**config.mk**
```make
export PLATFORM = ihp-sg13g2
export DESIGN_NAME = rr_mux_arb
export DESIGN_NICKNAME = d
export VERILOG_FILES = /design/src/rtl/rr_mux_arb.sv
export SDC_FILE = /design/constraint.sdc
export NUM_CORES = 1
export LEC_CHECK = 0
export BUFFER_PORTS_ARGS = -buffer_cell sg13g2_buf_2
export CAP_MARGIN = 0
export CORE_UTILIZATION = 50
export DETAILED_ROUTE_END_ITERATION = 6
export PLACE_DENSITY_LB_ADDON = 0.3
export SETUP_SLACK_MARGIN = 0.5
export SYNTH_ARGS = -nofsm -noshare
export SYNTH_HDL_FRONTEND = slang
export SYNTH_SLANG_ARGS = --single-unit
```
**constraint.sdc**
```tcl
create_clock -name clk -period 1.1 [get_ports clk]
set_input_delay 0.22 -clock clk [delete_from_list [all_inputs] [get_ports clk]]
set_output_delay 0.22 -clock clk [all_outputs]
set_load 0.05 [all_outputs]
```
**src/rtl/rr_mux_arb.sv**
```systemverilog
// Round-robin arbiter for two valid/ready byte producers feeding a 2:1 mux select,
// with a small source-tagged output FIFO toward a valid/ready consumer.
module rr_mux_arb #(
    parameter int DATA_W     = 8,
    parameter int FIFO_DEPTH = 2
) (
    input  logic              clk,
    input  logic              reset,
    input  logic              a_valid_i,
    input  logic [DATA_W-1:0] a_data_i,
    output logic              a_ready_o,
    input  logic              b_valid_i,
    input  logic [DATA_W-1:0] b_data_i,
    output logic              b_ready_o,
    output logic              sel_o,
    output logic              y_valid_o,
    output logic [DATA_W-1:0] y_data_o,
    output logic              y_src_o,
    input  logic              y_ready_i
);

    localparam int PTR_W = (FIFO_DEPTH > 1) ? $clog2(FIFO_DEPTH) : 1;
    localparam int CNT_W = $clog2(FIFO_DEPTH + 1);

    // Handshake: a transfer happens on a rising edge where valid and ready are both 1.
    // Producers hold valid/data until ready; ready may depend combinationally on valid.

    logic [DATA_W:0]   mem [FIFO_DEPTH];
    logic [PTR_W-1:0]  wr_ptr;
    logic [PTR_W-1:0]  rd_ptr;
    logic [CNT_W-1:0]  count;
    logic              last_grant;   // 0 = A, 1 = B
    logic              can_push;
    logic              grant_a;
    logic              grant_b;
    logic              push;
    logic              pop;
    logic [DATA_W-1:0] push_data;

    // A pop in the same cycle does not free a slot: fullness uses registered count only.
    assign can_push = (count < CNT_W'(FIFO_DEPTH));

    always_comb begin
        grant_a = 1'b0;
        grant_b = 1'b0;
        if (!reset && can_push) begin
            if (a_valid_i && b_valid_i) begin
                if (last_grant) grant_a = 1'b1;
                else            grant_b = 1'b1;
            end else if (a_valid_i) begin
                grant_a = 1'b1;
            end else if (b_valid_i) begin
                grant_b = 1'b1;
            end
        end
    end

    assign push      = grant_a | grant_b;
    assign pop       = (count != '0) && y_ready_i;
    assign push_data = grant_b ? b_data_i : a_data_i;

    assign a_ready_o = grant_a;
    assign b_ready_o = grant_b;
    assign sel_o     = grant_b;

    assign y_valid_o             = (count != '0);
    assign {y_src_o, y_data_o}   = mem[rd_ptr];

    always_ff @(posedge clk or posedge reset) begin
        if (reset) begin
            for (int i = 0; i < FIFO_DEPTH; i++) mem[i] <= '0;
            wr_ptr     <= '0;
            rd_ptr     <= '0;
            count      <= '0;
            last_grant <= 1'b1;
        end else begin
            if (push) begin
                mem[wr_ptr] <= {grant_b, push_data};
                wr_ptr      <= wr_ptr + PTR_W'(1);
                last_grant  <= grant_b;
            end
            if (pop) begin
                rd_ptr <= rd_ptr + PTR_W'(1);
            end
            case ({push, pop})
                2'b10:   count <= count + CNT_W'(1);
                2'b01:   count <= count - CNT_W'(1);
                default: count <= count;
            endcase
        end
    end

endmodule

```
==> impl_metrics.tcl, run 1 <==
set metrics [dict create \
    status "complete, no violations" \
    vdd_drop_max_mv 6.990 \
    core_um2 3861 \
    gp_congestion 0.4709 \
    fp.dieArea_um2 9853 \
    routedWlPerCell_um 28.23 \
    wirelength_metal2_um 2592 \
    clkTransAtPathRegs_ns 0.07 \
    report.final.slew_viol_count 0 \
    finalCritPeriodShare 0.9656 \
    clkLatencyLatePin_ns 0.20 \
    syn_avg_cell_area_um2 22.44 \
    vias 882 \
    io-pin-count 34 \
    n_tap_cell 0 \
    hold_class "input port to flip-flop" \
    cp_num_buf_inv 3 \
    placed_cells 135 \
    cp-end-kind "output pin" \
    drt-pass1-iter-count 4 \
    grt_pass1_wl_um 6350 \
    yosysWarnings 1 \
    yosys_most_used_dff "dfrbpq_1" \
    first_iter_violations 110 \
    diodes 0 \
    cp_top_family "simple AND/OR/NAND/NOR gates" \
    cts-root-buf "buf_2" \
    gr-usage-all-layers 0.06297 \
    synth_area_leaders "dfrbpq_1 55%, mux2_1 29%, nand2_1 2.1%" \
    finalSetupViolations 0 \
    cpMaxStageDelayCell "dfrbpq_2" \
    synth_cell_types 19 \
    die_y_um 99.26 \
    powerDensity_nw_per_um2 1457 \
    wl_metal3_um 1616 \
    yosysSeqAreaShare 0.5457 \
    final_common_cell "buf_2" \
    cpMostUsedCell "buf_16" \
    hold_ws_ns 0.2359 \
    worst_pin_slew_ns 0.1535 \
    max_freq_mhz 941.5 \
    ant_nets 0 \
    grt-ovfl-total 0 \
    cts_max_path_buffers 2 \
    viasPerCell 5.727 \
    area_delta_synth_final_pct 46.84 \
    max-slew-margin-rel 0.9388 \
    synthCells 92 \
    critPathArrivalTime_ns 0.84 \
    metal4WireLength_um 139 \
    drv_fanout 0 \
    critPathMaxFanout 5 \
    synth.top_cell.area_share 0.5457 \
    cts_buffers 5 \
    netlist_area_um2 2065 \
    grt_max_degree 9 \
    final.fill_count 148 \
    cts_max_level 2 \
    drt_drc_violations_left 0 \
    fin_crit_ns 1.062 \
    antenna_found_initial 0 \
    nets 174 \
    required_ns 0.88 \
    start_util 0.5348 \
    finalHoldViolCount 0 \
    rsz0062_at_grt "yes" \
    critPathKind "flip-flop to output pin" \
    fin_skew_ns 0.008114 \
    cap_violations 0 \
    finalSetupTns_ns 0 \
    rows 16 \
    worst_path_largest_cell_delay_ns 0.20 \
    cp-start-kind "flip-flop" \
    yosys.area.top_type "dfrbpq_1" \
    dp_hpwl_um 3154 \
    layout_common_cells "32 x buf_2, 24 x mux2_1, 19 x dfrbpq_1" \
    cp_cell_sequence "nand2b_1 -> nand3_1 -> inv_4 -> buf_16 -> buf_16" \
    ctsHoldBuffers 0 \
    first_global_vias 978 \
    cts.sinks 23 \
    synth_fp_nets 113 \
    wl_um 4348 \
    yosys_register_bits 23 \
    final_cells 154 \
    port_buffers 33 \
    fp.dieW_um 99.26 \
    drive_above_1_share 0.5390 \
    cts_tree "built" \
    leakage_uw 0.08645 \
]
## routing by layer
layer | vias to the layer above | GRT usage | part of all wire
Metal4 | 0 | 0 | 0.032
Metal2 | 400 | 0.1758 | 0.60
Metal5 | - | 0 | 0
Metal1 | 460 | - | -
Metal3 | 22 | 0.08737 | 0.37
## sequential cells by signal (all words and copies together) (netlist names)
register,flops
wr_ptr,1
mem,18
rd_ptr,1
last_grant,1
count,2
## cell families after synthesis
kind of cell,count (synthesis),share of synthesized area
multiplexers,33,0.2900
flip-flops,23,0.5457
XOR/XNOR,3,0.02109
AO/OA/AOI/OAI,7,0.03248
buffers and inverters,7,0.02373
AND/OR/NAND/NOR,19,0.08700
## per-stage QoR
stage          power (uW)  utilization  setup slack, ns  cell area [um2]
2_1_floorplan        3079            -          0.05551             2130
4_1_cts              4231       0.7467          0.02883             2883
3_3_place_gp         3442       0.6513          0.03771             2515
5_1_grt              4598       0.7852         -0.03659             3032
3_5_place_dp         3503       0.6513          0.01966             2515
6_report             4416       0.7852          0.03785             3032
## worst min-delay path, stage by stage
cell     delay (ns)
buf_2          0.09
nand2_2        0.05
xnor2_1        0.05
## final timing paths
| kind | slack, ns | endpoint | depth (start not counted) | startpoint |
|---|---|---|---|---|
| hold reg to reg | 0.31 | mem[8]$_DFFE_PP0P_ | 2 | mem[8]$_DFFE_PP0P_ |
| min in group asynchronous | 0.42 | count[1]$_DFFE_PP0P_ | 3 | reset |
| setup reg to reg | 0.04 | mem[4]$_DFFE_PP0P_ | 7 | last_grant$_DFFE_PP1P_ |
| setup / recovery | 0.04 | sel_o | 5 | last_grant$_DFFE_PP1P_ |
| max in group asynchronous | 0.51 | mem[8]$_DFFE_PP0P_ | 4 | reset |
| hold / removal | 0.24 | rd_ptr$_DFFE_PP0P_ | 3 | y_ready_i |
## cell usage after synthesis, types with 2 or more instances
master,n
mux2_1,33
dfrbpq_1,23
nand2_1,6
o21ai_1,4
buf_1,3
inv_1,3
nand2b_1,3
a22oi_1,2
nor2_1,2
nor2_2,2
nor2b_1,2
xnor2_1,2
## what timing repair did
action,4_1_cts,5_1_grt
pin swaps,3,3
setup buffers,8,3
resized for setup,38,15
gates cloned,0,0
endpoints found under the setup margin,48,44
## layout make-up
type,count,area [um2],share of cell area
repair buffers,57,860.0,0.2837
clock buffers,7,59.88,0.01975
inverters,4,29.03,0.009575
clock inverters,1,5.443,0.001795
flip-flops and latches,23,1134,0.3740
multi-input cells,62,943.5,0.3112
## report_power, final
group / total, uW / switching (uW) / internal [uW]
clock: 287 / 173 / 114
combinational: 2250 / 966 / 1280
sequential: 1880 / 178 / 1700
total: 4420 / 1320 / 3100
Note: power is estimated with default switching activity, not from simulation.
==> run 2: changes to the inputs <==
- ABC_AREA: default -> 1
==> run 2 against run 1 <==
  * Setup slack gained 0.037 ns
  * Wire length grew 20%
  * First-iteration DRC count grew 39%
  * Combinational power shrank 2%
  * Clock skew grew 0.0048 ns
  * Largest power group unchanged
  * Highest routed layer unchanged
==> impl_metrics.tcl, run 2 <==
set metrics [dict create \
    synthCells 156 \
    yosys.area.top_type "dfrbpq_1" \
    cts.sinks 23 \
    fp.dieArea_um2 10400 \
    grt_max_degree 9 \
    synth_area_leaders "dfrbpq_1 50%, nand2_1 17%, nand3_1 11%" \
    gp_congestion 0.4959 \
    synth_cell_types 15 \
    io-pin-count 34 \
    max_freq_mhz 975.1 \
    vdd_drop_max_mv 15.95 \
    cap_violations 0 \
    finalSetupViolations 0 \
    finalHoldViolCount 0 \
    placed_cells 198 \
    start_util 0.5269 \
    vias 1274 \
    routedWlPerCell_um 22.36 \
    grt-ovfl-total 0 \
    largest_reg_flops 18 \
    yosysSeqAreaShare 0.5024 \
    drv_fanout 0 \
    finalCritPeriodShare 0.9323 \
    first_global_vias 1289 \
    first_iter_violations 153 \
    leakage_uw 0.08936 \
    synthTopCellsByCount "51 x nand2_1, 26 x inv_1, 26 x nand3_1, 23 x dfrbpq_1, 8 x mux2_1" \
    report.final.slew_viol_count 0 \
    yosys_register_bits 23 \
    n_tap_cell 0 \
    cts_max_level 2 \
    port_buffers 33 \
    fin_crit_ns 1.026 \
    layout_common_cells "35 x buf_2, 34 x nand2_1, 26 x nand3_1" \
    cts_buffers 5 \
    finalSetupTns_ns 0 \
    required_ns 0.88 \
    clkLatencyLatePin_ns 0.21 \
    fin_util 0.7864 \
    reg_top3 "mem x18, count x2" \
    powerDensity_nw_per_um2 1300 \
    ant_nets 0 \
    synth_fp_nets 177 \
    drt_drc_violations_left 0 \
    drt-pass1-iter-count 4 \
    rsz0062_at_grt "yes" \
    syn_avg_cell_area_um2 14.38 \
    ctsHoldBuffers 0 \
    clkTransAtPathRegs_ns 0.08 \
    final_cells 233 \
    yosysMostFrequentCell "nand2_1" \
    viasPerCell 5.468 \
    max-slew-margin-rel 0.9009 \
    yosys_most_used_dff "dfrbpq_1" \
    critPathArrivalTime_ns 0.81 \
    cts_max_path_buffers 2 \
    diodes 0 \
    gr-usage-all-layers 0.07117 \
    rows 17 \
    max_flop_register "mem" \
    die_y_um 102.0 \
    core_um2 4257 \
    critPathMaxFanout 8 \
    drive_above_1_share 0.4163 \
    status "complete, no violations" \
    fin_skew_ns 0.01296 \
    area_delta_synth_final_pct 49.27 \
    cp-start-kind "flip-flop" \
    grt_pass1_wl_um 8258 \
    dp_hpwl_um 3638 \
    hold_class "input port to flip-flop" \
    netlist_area_um2 2243 \
    critPathKind "flip-flop to output pin" \
    cts_tree "built" \
    final_common_cell "buf_2" \
    fp.dieW_um 102.0 \
    synth.top_cell.area_share 0.5024 \
    antenna_found_initial 0 \
    worst_pin_slew_ns 0.2486 \
    nets 253 \
    yosysWarnings 1 \
    wl_um 5211 \
    cts-root-buf "buf_2" \
    cp-end-kind "output pin" \
]
-- run 2: changes by cell type after synthesis, sizes merged, moves of 2 or more --
| cell | before | now |
|---|---|---|
| nand3 | 1 | 26 |
| mux2 | 33 | 8 |
| a22oi | 2 | 0 |
| nor2b | 2 | 0 |
| nand2 | 6 | 52 |
| inv | 4 | 28 |
| a21oi | 1 | 4 |
| nand2b | 3 | 0 |
-- run 2: cell families after synthesis --
group / synth area share
compound gates: 0.03236
xor+xnor: 0.01942
buf+inv: 0.08252
flops: 0.5024
mux: 0.06472
simple gates: 0.2985
-- run 2: area by class of cell --
type	count	area, um2
sequential	23	1132
clock buffer	7	59.88
fill	174	909.0
timing repair buffer	72	921.7
multi-input combinational	102	1016
clock inverter	1	5.443
inverter	28	212.3
-- run 2: worst max-delay path, cell delays in order (launching register included) --
cell	delay (ns)
dfrbpq_2	0.22
buf_8	0.09
mux2_2	0.19
buf_8	0.10
-- run 2: routing by layer --
metal | vias to the layer above | global-route usage | wire, um
Metal5 | - | 0 | 0
Metal2 | 564 | 0.2124 | 2975
Metal4 | 0 | 0 | 290
Metal3 | 51 | 0.08976 | 1946
Metal1 | 659 | - | -
-- run 2: metrics by stage --
| stage | setup slack, ns | instance area [um2] | power [uW] | hold WS, ns |
|---|---|---|---|---|
| after floorplan | 0.04911 | 2355 | 2965 | 0.2680 |
| after global placement | 0.08887 | 2673 | 3288 | 0.2813 |
| after detailed placement | 0.02543 | 2673 | 3343 | 0.2829 |
| after CTS | 0.08125 | 3259 | 4271 | 0.2148 |
| after global routing | 0.02899 | 3348 | 4556 | 0.2746 |
| final | 0.07443 | 3348 | 4352 | 0.2695 |
-- run 2: final timing paths --
check | startpoint | endpoint | cells past startpoint | slack, ns
max | rd_ptr$_DFFE_PP0P_ | y_data_o[0] | 3 | 0.07
min | a_valid_i | last_grant$_DFFE_PP1P_ | 4 | 0.27
max reg2reg | count[1]$_DFFE_PP0P_ | mem[9]$_DFFE_PP0P_ | 8 | 0.12
min reg2reg | mem[2]$_DFFE_PP0P_ | mem[2]$_DFFE_PP0P_ | 2 | 0.30
max in group asynchronous | reset | mem[5]$_DFFE_PP0P_ | 3 | 0.59
min in group asynchronous | reset | wr_ptr$_DFFE_PP0P_ | 2 | 0.29
-- run 2: what timing repair did --
item                       CTS  global route
setup buffers               23             4
gates resized for setup     54            14
gates cloned                 0             0
pin swaps                   21            18
setup endpoints to repair   36            36
-- run 2: power breakdown --
group          switching, uW  internal, uW  total (uW)
Sequential               163          1680        1840
Combinational           1090          1120        2210
Clock                    186           114         300
==> run 3: changes to the inputs <==
- SLEW_MARGIN: default -> 20
- clock period: 1.1 -> 1.15 ns (I/O delays scaled with it)
==> run 3 against run 2 <==
  * Largest power group unchanged
  * Clock power decreased by 5%
  * Setup slack improved by 0.0045 ns
  * Sequential share of layout area decreased by 0.24 points
  * Hold slack got worse by 0.046 ns
  * Clock-buffer cell count unchanged
  * Register-to-register slack improved by 0.07 ns
  * First-iteration DRC count decreased by 12%
  * Critical endpoint is now y_src_o
==> impl_metrics.tcl, run 3 (synthesis results as in run 2) <==
set metrics [dict create \
    status "complete, no violations" \
    dp_hpwl_um 3658 \
    required_ns 0.92 \
    clkLatencyLatePin_ns 0.21 \
    reg2reg_from "count[1]$_DFFE_PP0P_" \
    cp-end-kind "output pin" \
    hold_class "input port to flip-flop" \
    cp_num_buf_inv 2 \
    largest_reg_flops 18 \
    cp_cell_sequence "buf_8 -> nand2_1 -> o21ai_1 -> buf_4" \
    layout_common_cells "36 x nand2_1, 30 x buf_2, 26 x nand3_1" \
    fp.dieW_um 102.0 \
    min_path_cells 3 \
    cts_buffers 5 \
    first_global_vias 1257 \
    worst-r2r-setup-slack_ns 0.19 \
    cts_tree "built" \
    cap_violations 0 \
    drt_drc_violations_left 0 \
    area_delta_synth_final_pct 50.08 \
    core_um2 4257 \
    final_cells 226 \
    critPathMaxFanout 5 \
    critPathKind "flip-flop to output pin" \
    cpMaxStageDelayCell "dfrbpq_2" \
    intPower_uw 2833 \
    rows 17 \
    wl_um 5474 \
    rr_endpoint "mem[6]$_DFFE_PP0P_" \
    metal4WireLength_um 280 \
    start_util 0.5269 \
    cp_top_family "buffers and inverters" \
    power_frac_seq 0.420 \
    fin_skew_ns 0.005135 \
    ctsHoldBuffers 0 \
    grt_max_degree 9 \
    routedWlPerCell_um 24.22 \
    pwr-share-clk 0.068 \
    drive_above_1_share 0.4248 \
    antenna_found_initial 0 \
    die_y_um 102.0 \
    n_tap_cell 0 \
    reg2regPathDepth 7 \
    cts.sinks 23 \
    cts-root-buf "buf_2" \
    finalCritPeriodShare 0.9314 \
    gr-usage-all-layers 0.07286 \
    drt-pass1-iter-count 4 \
    cp-start-kind "flip-flop" \
    reg_top3 "mem x18, count x2" \
    grt-ovfl-total 0 \
    finalHoldViolCount 0 \
    vias 1279 \
    hold_start "a_valid_i" \
    critPathArrivalTime_ns 0.84 \
    wirelength_metal2_um 3110 \
    placed_cells 198 \
    p_sw_frac 0.3286 \
    final_common_cell "nand2_1" \
    ant_nets 0 \
    clkTransAtPathRegs_ns 0.07 \
    nets 246 \
    diodes 0 \
    combPwrFrac 0.512 \
    max_flop_register "mem" \
    fin_crit_ns 1.071 \
    wl_metal3_um 2083 \
    worst_path_largest_cell_delay_ns 0.24 \
    max-slew-margin-rel 0.9002 \
    drv_fanout 0 \
    io-pin-count 34 \
    report.final.slew_viol_count 0 \
    worst_pin_slew_ns 0.2501 \
    rsz0062_at_grt "yes" \
    finalSetupViolations 0 \
    viasPerCell 5.659 \
    vdd_drop_max_mv 7.954 \
    leakage_uw 0.09053 \
    first_iter_violations 134 \
    powerDensity_nw_per_um2 1254 \
    holdPathEnd "last_grant$_DFFE_PP1P_" \
    port_buffers 33 \
    fp.dieArea_um2 10400 \
    finalSetupTns_ns 0 \
    gp_congestion 0.5159 \
    max_freq_mhz 933.6 \
    cts_max_path_buffers 2 \
    cts_max_level 2 \
    grt_pass1_wl_um 8157 \
    p_switching_uw 1387 \
]
[run 3: changes by cell type in the layout (fill, tap and decap cells not counted), moves of 2 or more]
cell	previous run	this run
buf_8	16	22
buf_1	25	16
nand2_2	18	16
nand2_1	34	36
inv_8	3	1
buf_2	35	30
[run 3: metal layers]
| metal | track usage | share of wire | up-vias |
|---|---|---|---|
| Metal2 | 0.2007 | 0.57 | 583 |
| Metal5 | 0 | 0 | - |
| Metal3 | 0.1041 | 0.38 | 47 |
| Metal4 | 0 | 0.051 | 0 |
| Metal1 | - | - | 649 |
[run 3: repair_timing]
item                                    CTS  global route
pin swaps                                16            19
gates cloned                              0             0
hold endpoints to repair                  0             0
endpoints found under the setup margin   35            35
resized for setup                        42            30
setup buffers                            12             8
[run 3: worst max-delay path by stage]
stage | startpoint | end | slack [ns] | cells past startpoint
after floorplan | b_valid_i | sel_o | 0.08 | 5
after global placement | b_valid_i | mem[0]$_DFFE_PP0P_ | 0.14 | 8
after detailed placement | b_valid_i | mem[6]$_DFFE_PP0P_ | 0.09 | 8
after CTS | rd_ptr$_DFFE_PP0P_ | y_data_o[7] | 0.09 | 3
after global routing | rd_ptr$_DFFE_PP0P_ | y_src_o | 0.02 | 4
final | rd_ptr$_DFFE_PP0P_ | y_src_o | 0.08 | 4
[run 3: per-stage QoR]
stage | total power, uW | setup WS (ns) | utilization | cell area (um2) | hold slack [ns]
after CTS | 3965 | 0.08837 | 0.7242 | 3083 | 0.2128
after floorplan | 2837 | 0.07911 | - | 2357 | 0.2680
final | 4220 | 0.07893 | 0.7907 | 3366 | 0.2231
after global routing | 4411 | 0.01593 | 0.7907 | 3366 | 0.2014
after global placement | 3141 | 0.1353 | 0.6257 | 2664 | 0.2818
after detailed placement | 3187 | 0.09387 | 0.6257 | 2664 | 0.2832
[run 3: layout make-up]
cell class / count / area [um2]
clock buffer: 7 / 59.88
clock inverter: 1 / 5.443
fill: 170 / 890.9
inverter: 28 / 188.7
multi-input combinational: 102 / 1014
sequential: 23 / 1130
timing repair buffer: 65 / 967.1
[run 3: power by group through the flow]
stage               Sequential [uW]  Clock, uW  Combinational [uW]
CTS                            1750        285                1930
detailed placement             1800          0                1390
finish                         1770        286                2160
floorplan                      1720          0                1110
global route                   1790        323                2290
global placement               1780          0                1370
[run 3: worst register-to-register path: cells and delay by family, from the launching register on]
family,cells,stage delay (ns)
AND/OR/NAND/NOR,5,0.45
flip-flops,1,0.22
buffers and inverters,2,0.19
